### src/rtl/lfsr_bist_pkg.sv
// ---------------------------------------------------------------------------
// lfsr_bist_pkg
// Shared definitions for the LFSR built-in self-test sequencer:
//   - state_t       : sequencer state encoding (IDLE, RESET, RUN, DONE)
//   - RES_*         : 2-bit result codes reported on lfsr_bist_ctrl.result
//   - default_taps  : feedback mask for the full-period lfsr at common widths
// ---------------------------------------------------------------------------
package lfsr_bist_pkg;

    typedef enum logic [1:0] {
        ST_IDLE  = 2'b00,
        ST_RESET = 2'b01,
        ST_RUN   = 2'b10,
        ST_DONE  = 2'b11
    } state_t;

    localparam logic [1:0] RES_PASS       = 2'b00;
    localparam logic [1:0] RES_BAD_RESET  = 2'b01;
    localparam logic [1:0] RES_EARLY_ZERO = 2'b10;
    localparam logic [1:0] RES_NO_RETURN  = 2'b11;

    // Tap mask (bit i set = state[i] feeds the XOR) of a primitive trinomial.
    // Widths without an entry fall back to the top two bits, which is not
    // guaranteed maximal; such instances must pass an explicit TAPS.
    function automatic logic [31:0] default_taps(input int w);
        logic [31:0] mask;
        case (w)
            4:       mask = 32'h0000_000C;   // x^4 + x^3 + 1
            20:      mask = 32'h0009_0000;   // x^20 + x^17 + 1
            default: mask = 32'h0000_0003 << (w - 2);
        endcase
        return mask;
    endfunction

endpackage

### src/rtl/lfsr_bist_ctrl.sv
// ---------------------------------------------------------------------------
// lfsr_bist_ctrl
// Self-test sequencer for an attached full-period lfsr. On start it holds the
// lfsr in reset for RST_CYCLES cycles, then counts advances and checks that
// 0 is present at advance 0, absent for 1..2^WIDTH-1 and back at 2^WIDTH.
// Ports:
//   clk      in  1        rising-edge clock
//   rst      in  1        asynchronous active-high reset of this block
//   start    in  1        begin a test (honoured in IDLE or DONE)
//   abort    in  1        cancel a running test, back to IDLE
//   lfsr_out in  WIDTH    registered output of the attached lfsr
//   lfsr_rst out 1        registered reset to the attached lfsr
//   busy     out 1        high in RESET and RUN
//   done     out 1        high in DONE
//   result   out 2        PASS / BAD_RESET / EARLY_ZERO / NO_RETURN
//   fail_cnt out WIDTH+1  advance count of the failure, 0 on PASS
// ---------------------------------------------------------------------------
module lfsr_bist_ctrl
    import lfsr_bist_pkg::*;
#(
    parameter int WIDTH      = 20,
    parameter int RST_CYCLES = 2
) (
    input  logic             clk,
    input  logic             rst,
    input  logic             start,
    input  logic             abort,
    input  logic [WIDTH-1:0] lfsr_out,
    output logic             lfsr_rst,
    output logic             busy,
    output logic             done,
    output logic [1:0]       result,
    output logic [WIDTH:0]   fail_cnt
);

    localparam int             RCW      = (RST_CYCLES > 1) ? $clog2(RST_CYCLES) : 1;
    localparam logic [RCW-1:0] RST_LAST = RCW'(RST_CYCLES - 1);
    localparam logic [WIDTH:0] CNT_END  = {1'b1, {WIDTH{1'b0}}};

    state_t         state, next_state;
    logic [RCW-1:0] rst_cnt;
    logic [WIDTH:0] cnt;

    logic           start_hit;
    logic           abort_hit;
    logic           verdict_valid;
    logic [1:0]     verdict_code;
    logic [WIDTH:0] verdict_cnt;
    logic           lfsr_rst_d, busy_d, done_d;

    // abort wins over start (in IDLE) and over a same-cycle verdict (in RUN)
    assign start_hit = start && !abort && (state == ST_IDLE || state == ST_DONE);
    assign abort_hit = abort && (state == ST_RESET || state == ST_RUN);

    // ---------------- verdict on the current advance count ----------------
    // NOTE: every always_comb output gets a default first so no path leaves
    // it unassigned, which would otherwise infer a latch.
    always_comb begin
        verdict_valid = 1'b0;
        verdict_code  = RES_PASS;
        verdict_cnt   = '0;
        if (state == ST_RUN) begin
            if (cnt == '0) begin
                if (lfsr_out != '0) begin
                    verdict_valid = 1'b1;
                    verdict_code  = RES_BAD_RESET;
                end
            end else if (cnt == CNT_END) begin
                verdict_valid = 1'b1;
                if (lfsr_out != '0) begin
                    verdict_code = RES_NO_RETURN;
                    verdict_cnt  = cnt;
                end
            end else if (lfsr_out == '0) begin
                verdict_valid = 1'b1;
                verdict_code  = RES_EARLY_ZERO;
                verdict_cnt   = cnt;
            end
        end
    end

    // ---------------- FSM: state register ----------------
    always_ff @(posedge clk or posedge rst) begin
        if (rst) begin
            state <= ST_IDLE;
        end else begin
            state <= next_state;
        end
    end

    // ---------------- FSM: next state ----------------
    always_comb begin
        next_state = state;
        case (state)
            ST_IDLE:  if (start_hit) next_state = ST_RESET;
            ST_RESET: begin
                if (abort_hit)                next_state = ST_IDLE;
                else if (rst_cnt == RST_LAST) next_state = ST_RUN;
            end
            ST_RUN: begin
                if (abort_hit)          next_state = ST_IDLE;
                else if (verdict_valid) next_state = ST_DONE;
            end
            ST_DONE:  if (start_hit) next_state = ST_RESET;
            default:  next_state = ST_IDLE;
        endcase
    end

    // ---------------- FSM: outputs ----------------
    // Decoded from next_state and registered below, so the flags line up
    // with the state and no input reaches an output combinationally.
    always_comb begin
        lfsr_rst_d = (next_state == ST_RESET);
        busy_d     = (next_state == ST_RESET) || (next_state == ST_RUN);
        done_d     = (next_state == ST_DONE);
    end

    always_ff @(posedge clk or posedge rst) begin
        if (rst) begin
            lfsr_rst <= 1'b0;
            busy     <= 1'b0;
            done     <= 1'b0;
        end else begin
            lfsr_rst <= lfsr_rst_d;
            busy     <= busy_d;
            done     <= done_d;
        end
    end

    // ---------------- counters ----------------
    // cnt only keeps counting while RUN continues, so it is 0 in the first
    // RUN cycle and never steps past 2^WIDTH (that value forces a verdict).
    always_ff @(posedge clk or posedge rst) begin
        if (rst) begin
            rst_cnt <= '0;
            cnt     <= '0;
        end else begin
            rst_cnt <= (state == ST_RESET) ? rst_cnt + 1'b1 : '0;
            cnt     <= (state == ST_RUN && next_state == ST_RUN) ? cnt + 1'b1 : '0;
        end
    end

    // ---------------- result registers ----------------
    always_ff @(posedge clk or posedge rst) begin
        if (rst) begin
            result   <= RES_PASS;
            fail_cnt <= '0;
        end else if (abort_hit || start_hit) begin
            result   <= RES_PASS;
            fail_cnt <= '0;
        end else if (verdict_valid) begin
            result   <= verdict_code;
            fail_cnt <= verdict_cnt;
        end
    end

endmodule

### config.mk
export PLATFORM = ihp-sg13g2
export DESIGN_NAME = lfsr_bist_ctrl
export DESIGN_NICKNAME = d
export VERILOG_FILES = /design/src/rtl/lfsr_bist_pkg.sv /design/src/rtl/lfsr_bist_ctrl.sv
export SDC_FILE = /design/constraint.sdc
export NUM_CORES = 1
export LEC_CHECK = 0
export BUFFER_PORTS_ARGS = -buffer_cell sg13g2_buf_4
export CAP_MARGIN = 20
export CORE_UTILIZATION = 40
export DETAILED_ROUTE_END_ITERATION = 10
export SETUP_SLACK_MARGIN = 0.15
export SYNTH_ARGS = -nofsm -noshare
export SYNTH_HDL_FRONTEND = slang
export SYNTH_SLANG_ARGS = --single-unit
### constraint.sdc
create_clock -name clk -period 1.5 [get_ports clk]
set_input_delay 0.3 -clock clk [delete_from_list [all_inputs] [get_ports clk]]
set_output_delay 0.3 -clock clk [all_outputs]
set_load 0.02 [all_outputs]
==> impl_metrics.ini, run 1 <==
[run_status]
status = finished, final reports clean

[floorplan]
die_h_um = 139.4
rows = 27
tap_cells = 0
die_area_mm2 = 0.01942
core_area_mm2 = 0.01058
initial_core_util_pct = 41.17
ios = 50
die_w_um = 139.4

[sta]
skew_ps = 5.361
final_max_slew_viol_count = 0
final_hold_viol_count = 0
layout_setup_ws_ps = 213.6
setup_viol = 0
finalCritPeriodShare_pct = 85.76
period_minus_slack_ps = 1286
worst_pin_slew_ps = 225.8
rsz0062_at_grt = no
slew_headroom_pct = 90.99
clock.fmax_mhz = 777.4
drv_fanout = 0

[grt]
grt_usage_pct = 5.986
grt_pass1_wl_um = 13070
grt_pass1_vias = 2061
antenna_found_initial = 0
grt_max_degree = 9
grt_overflow = 0

[pwr]
combPwrFrac_pct = 15.4
peakVddDrop_mv = 13.18
swShare_pct = 19.50
p_total_uw = 2890
p_seq_share_pct = 66.3
internal_power_uw = 2326
p_switching_uw = 563.5
powerDensity_mw_per_mm2 = 521.5
clkPwrFrac_pct = 18.3
p_leak_uw = 0.3422

[cts]
cts_root_buf = buf_4
cts.path.max_buffers = 2
ctsHoldBuffers = 0
cts.sinks = 50
cts_tree = built
clkSlewWorstSetupHoldPaths_ps = 50
cts-buffers-inserted = 9
cts_max_level = 3
clock_latency_ps = 230

[detailed_routing]
drc = 0
num_vias = 1981
vias_per_cell = 5.693
postRouteAntennaNets = 0
drtIter0Drc = 130
wirelength_um = 8179
firstDrtPassIters = 4
wl_per_cell_um = 23.50

[setup_path]
end_kind = flip-flop
worstPathRequired_ps = 1610
cp_max_fo = 8
arrival_ps = 1400
critPathSlowestCell = dfrbpq_1
worstSetupPathType = flip-flop to flip-flop
critPathMaxStageDelay_ps = 230
path_cells = nor4_2 -> nand3_1 -> nor2_2 -> mux2_2 -> nor2_2 -> buf_8 -> buf_8 -> o21ai_1
cp-start-kind = flip-flop

[logic_synthesis]
syn_area_mm2 = 0.004356
synth_top_cell_area_share_pct = 56.23
yosysTopAreaCell = dfrbpq_1
synth_nets = 278
synth_cell_types = 28
ys_warn_count = 1
synth.most_common_cell = nand2_1
ys_ff_latch = 50
synth_cells = 254
ys_seq_area_share_pct = 56.23
synth_ff_type = dfrbpq_1
synth_common_cells = 56 x nand2_1, 50 x dfrbpq_1, 29 x o21ai_1
synth_area_leaders = dfrbpq_1 56%, nand2_1 9.3%, o21ai_1 6.0%
synth.avg_cell_area_um2 = 17.15

[final_layout]
diodes = 0
final-seq-area_mm2 = 0.002464
final.fill_count = 620
multiInputGateArea_mm2 = 0.001800
nNetsFinal = 368
final_layout_size_suffix_gt1_share_pct = 27.01
area_delta_synth_final_pct = 27.20

[run]
drv_cap = 0

[placed_design]
dp_hpwl_um = 6209
io_buffers = 49
pre_cts_ws_ps = -6.749
gp_congestion = 0.4410

[min_path]
hp-class = input pin to flip-flop
final cells by class:
class                           instances  area share, %
Multi-Input combinational cell        187          32.48
Inverter                                5         0.5239
Clock buffer                            9          2.358
Clock inverter                          6         0.5894
Timing Repair Buffer                   91          19.58
Sequential cell                        50          44.47
critical path, delay by kind of cell, from the launching register on:
family	cells	cell delay [ps]
compound gates	1	70
flops	1	230
mux	1	210
simple gates	4	480
buf+inv	2	180
power by group through the flow:
stage | Sequential (µW) | Combinational, µW | Clock, µW
6_report | 1920 | 446 | 528
5_1_grt | 1920 | 494 | 607
4_1_cts | 1910 | 416 | 552
3_5_place_dp | 1940 | 415 | 0
3_3_place_gp | 1940 | 413 | 0
2_1_floorplan | 1940 | 260 | 0
what timing repair did:
item	in CTS	in global routing
setup buffers	0	8
gates resized for setup	0	17
setup endpoints to repair	0	42
routing by layer:
layer   GRT usage (%)  up-vias  wire length, µm
Metal5              0        -                0
Metal2          16.25      869             4773
Metal4              0        0              147
Metal1              -     1079                -
Metal3          8.651       33             3259
cell usage in the layout, fill, tap and decap left out, types with 4 or more instances in the layout:
cell and count:
nand2_1 55, xnor2_1 8, buf_4 58, nor2_1 24, nor4_1 7, nor4_2 4, nor2_2 4, dfrbpq_1 42
inv_1 10, dfrbpq_2 8, buf_1 28, o21ai_1 29, xor2_1 13, nand3_1 11, buf_2 11, nand4_1 5
registers in the layout (all words and copies together) (netlist names):
register	cells
lfsr_rst	1
result	2
done	1
busy	1
rst_cnt	1
state	2
cnt	21
fail_cnt	21
through the flow:
stage	std cells	setup TNS (ps)	utilization, %	hold slack [ps]	cell area, µm²
after floorplan	254	0	-	236.5	4358
after global placement	325	0	49.47	258.8	5235
after detailed placement	325	-6.749	49.47	254.8	5235
after CTS	340	0	51.01	203.6	5398
after global routing	348	0	52.37	194.1	5541
final	348	0	52.37	220.7	5541
cells by family after synthesis:
group	Yosys count	share of synthesized area, %
AOI/OAI and AO/OA	34	7.205
DFF	50	56.23
xor gates and xnor gates	21	6.997
and+or+nand+nor	131	25.49
buffers and inverters	17	3.624
muxes	1	0.4581
worst paths after layout:
path                            cells past startpoint  slack, ps               from                  endpoint
worst max-delay path                                8        210   cnt[7]$_DFF_PP0_  fail_cnt[20]$_DFFE_PP0P_
worst min-delay path                                2        220              abort        lfsr_rst$_DFF_PP0_
worst min register to register                      1        260  rst_cnt$_DFF_PP0_         rst_cnt$_DFF_PP0_
max in group asynchronous                           4        740                rst         cnt[17]$_DFF_PP0_
min in group asynchronous                           2        320                rst   fail_cnt[5]$_DFFE_PP0P_
worst max register to register                      8        210   cnt[7]$_DFF_PP0_  fail_cnt[20]$_DFFE_PP0P_
Power figures use the tool's default switching activity.
==> run 2, diff against run 1 <==
--- a/config.mk
+++ b/config.mk
@@ -7,8 +7,11 @@
 export LEC_CHECK = 0
 export BUFFER_PORTS_ARGS = -buffer_cell sg13g2_buf_4
 export CAP_MARGIN = 20
+export CELL_PAD_IN_SITES_DETAIL_PLACEMENT = 1
+export CELL_PAD_IN_SITES_GLOBAL_PLACEMENT = 1
 export CORE_UTILIZATION = 40
 export DETAILED_ROUTE_END_ITERATION = 10
+export PLACE_DENSITY_LB_ADDON = 0.1
 export SETUP_SLACK_MARGIN = 0.15
 export SYNTH_ARGS = -nofsm -noshare
 export SYNTH_HDL_FRONTEND = slang
==> run 2 against run 1 <==
Sequential share of layout area is 0.52 points higher. Critical path depth is 1 lower. Global-route usage is 0.42 points higher. Combinational power is 4% lower. Cell area is 1.1% lower. Highest routed layer unchanged. Setup slack worse by 8.1 ps. Non-clock buffer count is 4 lower.
==> impl_metrics.ini, run 2 (synthesis results as in run 1) <==
[run_status]
status = finished, final reports clean

[placed_design]
dp_hpwl_um = 6768
gp_congestion = 0.4625
io_buffers = 49
place_area_mm2 = 0.005213

[floorplan]
initial_core_util_pct = 41.17
ios = 50
core_area_mm2 = 0.01058
die_w_um = 139.4
die_h_um = 139.4
rows = 27
tap_cells = 0
die_area_mm2 = 0.01942

[pwr]
powerDensity_mw_per_mm2 = 522.2
p_switching_uw = 563.5
internal_power_uw = 2297
clkPwrFrac_pct = 18.4
p_seq_share_pct = 66.7
peakVddDrop_mv = 9.930
swShare_pct = 19.70
combPwrFrac_pct = 15.0
p_total_uw = 2861
p_leak_uw = 0.3170

[detailed_routing]
wl_per_cell_um = 25.04
firstDrtPassIters = 4
drc = 0
drtIter0Drc = 146
wirelength_um = 8613
vias_per_cell = 5.721
postRouteAntennaNets = 0
num_vias = 1968

[setup_path]
end_kind = flip-flop
path_cells = nand4_1 -> or3_2 -> nor4_2 -> buf_1 -> nand2_1 -> xor2_1 -> nor2_1
critPathMaxStageDelay_ps = 260
arrival_ps = 1410
cp_max_fo = 6
worstPathRequired_ps = 1610
critPathSlowestCell = dfrbpq_1
cp-start-kind = flip-flop
worstSetupPathType = flip-flop to flip-flop

[grt]
antenna_found_initial = 0
grt_overflow = 0
grt_pass1_wl_um = 14070
grt_usage_pct = 6.401
grt_max_degree = 9
grt_pass1_vias = 2177

[final_layout]
nNetsFinal = 364
diodes = 0
largestRegisters = cnt x21, fail_cnt x21
mostFrequentLayoutCells = 60 x buf_4, 55 x nand2_1, 42 x dfrbpq_1, 29 x o21ai_1, 29 x buf_1
area_delta_synth_final_pct = 25.74
final_layout_size_suffix_gt1_share_pct = 25.29
layout_commonest_cell = buf_4
fin_area_mm2 = 0.005478

[sta]
clock.fmax_mhz = 772.5
slew_headroom_pct = 91.22
skew_ps = 5.083
final_hold_viol_count = 0
finalCritPeriodShare_pct = 86.30
final_max_slew_viol_count = 0
period_minus_slack_ps = 1294
worst_pin_slew_ps = 220.2
setup_viol = 0
drv_fanout = 0
rsz0062_at_grt = no

[cts]
cts_tree = built
clock_latency_ps = 230
cts.sinks = 50
cts_max_level = 3
cts-buffers-inserted = 9
cts_root_buf = buf_4
cts.path.max_buffers = 2
clkSlewWorstSetupHoldPaths_ps = 50

[run]
drv_cap = 0

[min_path]
hp-class = input pin to flip-flop
==> run 2: power groups by stage <==
| stage | Clock, µW | Combinational [µW] | Sequential (µW) |
|---|---|---|---|
| after global placement | 0 | 405 | 1930 |
| after floorplan | 0 | 260 | 1940 |
| after detailed placement | 0 | 406 | 1930 |
| after CTS | 544 | 410 | 1910 |
| after global routing | 594 | 479 | 1910 |
| final | 526 | 428 | 1910 |
==> run 2: cell type report <==
| cell class | count | area, µm² |
|---|---|---|
| Timing Repair Buffer | 87 | 1029 |
| Multi-Input combinational cell | 187 | 1793 |
| Inverter | 5 | 29.03 |
| Sequential cell | 50 | 2464 |
| Fill cell | 717 | 5104 |
| Clock buffer | 9 | 130.6 |
| Clock inverter | 6 | 32.66 |
==> run 2: repair_timing <==
item,4_1_cts,5_1_grt
pin swaps,0,3
hold buffers,0,0
gates resized for setup,1,15
endpoints found under the setup margin,2,44
setup buffers,0,4
hold endpoints to repair,0,0
==> run 2: final timing paths <==
kind                       cells past startpoint               from  slack (ps)                  to
max                                            7   cnt[5]$_DFF_PP0_         210   cnt[18]$_DFF_PP0_
max reg2reg                                    7   cnt[5]$_DFF_PP0_         210   cnt[18]$_DFF_PP0_
min                                            2              abort         220  lfsr_rst$_DFF_PP0_
max in group asynchronous                      4                rst         740   cnt[10]$_DFF_PP0_
min in group asynchronous                      2                rst         320    cnt[4]$_DFF_PP0_
min reg2reg                                    1  rst_cnt$_DFF_PP0_         270   rst_cnt$_DFF_PP0_
==> run 2: through the flow <==
stage | TNS (ps) | hold slack [ps] | utilization [%] | std cells | worst slack, ps
2_1_floorplan | 0 | 236.5 | - | 254 | 157.9
3_3_place_gp | 0 | 256.6 | 49.26 | 325 | 57.41
3_5_place_dp | -4.014 | 255.1 | 49.26 | 325 | -4.014
4_1_cts | 0 | 208.6 | 50.82 | 340 | 161.2
5_1_grt | 0 | 199.9 | 51.77 | 344 | 123.2
6_report | 0 | 218.0 | 51.77 | 344 | 205.5
==> run 2: layer usage <==
| metal | wire (µm) | GRT usage (%) | vias up |
|---|---|---|---|
| Metal1 | - | - | 1067 |
| Metal2 | 4984 | 17.14 | 884 |
| Metal3 | 3547 | 9.340 | 17 |
| Metal4 | 82 | 0.1202 | 0 |
| Metal5 | 0 | 0 | - |
==> run 2: worst max-delay path, delay by kind of cell (launching register included) <==
kind / cells / cell delay, ps
XOR/XNOR: 1 / 110
buffers and inverters: 1 / 130
flip-flops: 1 / 260
AND/OR/NAND/NOR: 5 / 670
==> run 3, diff against run 2 <==
--- a/config.mk
+++ b/config.mk
@@ -5,12 +5,12 @@
 export SDC_FILE = /design/constraint.sdc
 export NUM_CORES = 1
 export LEC_CHECK = 0
-export BUFFER_PORTS_ARGS = -buffer_cell sg13g2_buf_4
 export CAP_MARGIN = 20
 export CELL_PAD_IN_SITES_DETAIL_PLACEMENT = 1
 export CELL_PAD_IN_SITES_GLOBAL_PLACEMENT = 1
 export CORE_UTILIZATION = 40
 export DETAILED_ROUTE_END_ITERATION = 10
+export DONT_BUFFER_PORTS = 1
 export PLACE_DENSITY_LB_ADDON = 0.1
 export SETUP_SLACK_MARGIN = 0.15
 export SYNTH_ARGS = -nofsm -noshare
==> run 3 against run 2 <==
Clock power up 2%. Die area unchanged. Cell area shrank 11%. Critical path type unchanged. Critical endpoint is now fail_cnt[17]$_DFFE_PP0P_. Highest routed layer unchanged. Largest power group unchanged. Via count fell by 6.1%. Hold slack worse by 97 ps.
==> impl_metrics.ini, run 3 (synthesis results as in run 1) <==
[sta]
fin_tns_setup_ps = 0
final_max_slew_viol_count = 0
drv_fanout = 0
finalCritPeriodShare_pct = 84.83
skew_ps = 6.287
slew_headroom_pct = 90.24
period_minus_slack_ps = 1272
clock.fmax_mhz = 785.9
final_hold_viol_count = 0
setup_viol = 0
rsz0062_at_grt = yes
worst_pin_slew_ps = 244.6

[min_path]
hp-class = input pin to flip-flop

[setup_path]
cp-start-kind = flip-flop
end_kind = flip-flop
worstPathRequired_ps = 1620
worstSetupPathType = flip-flop to flip-flop
arrival_ps = 1390
cp_max_fo = 8

[cts]
cts.sinks = 50
clkSlewWorstSetupHoldPaths_ps = 50
clock_latency_ps = 230
cts_root_buf = buf_4
ctsHoldBuffers = 0
cts_tree = built
cts.path.max_buffers = 2
cts_max_level = 3
cts-buffers-inserted = 9

[final_layout]
multiInputGateArea_mm2 = 0.001811
layout_commonest_cell = nand2_1
final-seq-area_mm2 = 0.002469
largestRegisters = cnt x21, fail_cnt x21
mostFrequentLayoutCells = 56 x nand2_1, 39 x dfrbpq_1, 31 x buf_1, 29 x o21ai_1, 25 x nor2_1
final_layout_size_suffix_gt1_share_pct = 15.28
nNetsFinal = 321
fin_area_mm2 = 0.004870
diodes = 0
final.fill_count = 733
area_delta_synth_final_pct = 11.79
final_cells = 301

[grt]
grt_usage_pct = 6.001
grt_pass1_wl_um = 13150
grt_pass1_vias = 2063
grt_overflow = 0
grt_max_degree = 9
antenna_found_initial = 0

[detailed_routing]
wl_per_cell_um = 27.35
drc = 0
metal2_length_um = 4525
num_vias = 1847
wl_metal4_um = 26
top_layer = Metal4
dr_wl_metal3_um = 3680
drtIter0Drc = 95
firstDrtPassIters = 4
wirelength_um = 8232
vias_per_cell = 6.136
postRouteAntennaNets = 0

[floorplan]
tap_cells = 0
die_h_um = 139.4
core_area_mm2 = 0.01058
rows = 27
die_area_mm2 = 0.01942
ios = 50
initial_core_util_pct = 41.17
die_w_um = 139.4

[pwr]
p_leak_uw = 0.3498
peakVddDrop_mv = 4.076
powerDensity_mw_per_mm2 = 578.3

[placed_design]
place_area_mm2 = 0.004547
dpl.cell_count = 276
gp_congestion = 0.4545
dp_hpwl_um = 6256
io_buffers = 0

[run_status]
status = finished, final reports clean

[run]
drv_cap = 0
-- run 3: cell count changes in the layout (fill, tap and decap cells not counted) --
cell | before | now
buf_1 | 29 | 31
buf_2 | 6 | 8
buf_4 | 60 | 11
buf_8 | 1 | 3
dfrbpq_1 | 42 | 39
dfrbpq_2 | 8 | 11
nand2_1 | 55 | 56
nand2_2 | 1 | 0
nor4_1 | 7 | 5
nor4_2 | 4 | 6
-- run 3: stage by stage --
stage / util (%) / hold WS [ps] / setup slack (ps) / power (µW)
after floorplan: - / 236.5 / 157.9 / 2196
after global placement: 42.97 / 253.7 / 104.7 / 2300
after detailed placement: 42.97 / 259.6 / 52.35 / 2299
after CTS: 44.86 / 109.8 / 150.4 / 2827
after global routing: 46.02 / 92.23 / 126.7 / 2940
final: 46.02 / 121.2 / 227.5 / 2816
-- run 3: timing repair --
action,4_1_cts,5_1_grt
gates resized for setup,4,15
hold endpoints to repair,0,0
cloned,0,0
pin swaps,3,4
setup buffers,4,6
endpoints found under the setup margin,14,28
-- run 3: worst paths after layout --
path	startpoint	endpoint	slack, ps	cells after the start
max	cnt[11]$_DFF_PP0_	fail_cnt[17]$_DFFE_PP0P_	230	8
max in group asynchronous	rst	cnt[10]$_DFF_PP0_	810	3
max reg2reg	cnt[11]$_DFF_PP0_	fail_cnt[17]$_DFFE_PP0P_	230	8
min in group asynchronous	rst	cnt[2]$_DFF_PP0_	270	1
min	abort	lfsr_rst$_DFF_PP0_	120	1
min reg2reg	rst_cnt$_DFF_PP0_	rst_cnt$_DFF_PP0_	270	1
-- run 3: final cells by class --
class / count / area share (%)
inverters: 5 / 0.5961
flip-flops and latches: 50 / 50.71
repair buffers: 44 / 8.159
clock inverters: 6 / 0.6706
multi-input cells: 187 / 37.18
clock buffers: 9 / 2.683
-- run 3: layer usage --
layer,GRT usage [%],vias to the layer above
Metal4,0,0
Metal3,9.557,8
Metal1,-,981
Metal2,15.12,858
Metal5,0,-
-- run 3: power breakdown --
part           total (µW)  internal, µW  switching (µW)
logic                 355           144             211
clock network         534           233             300
registers            1930          1880            46.4
-- run 3: worst max-delay path, stage by stage (launching register included) --
cell and delay (ps):
dfrbpq_1 230, nor4_2 130, nand3_1 120, nor2_2 80, mux2_2 210, nor2_2 80, buf_1 130, buf_8 110
o21ai_1 70
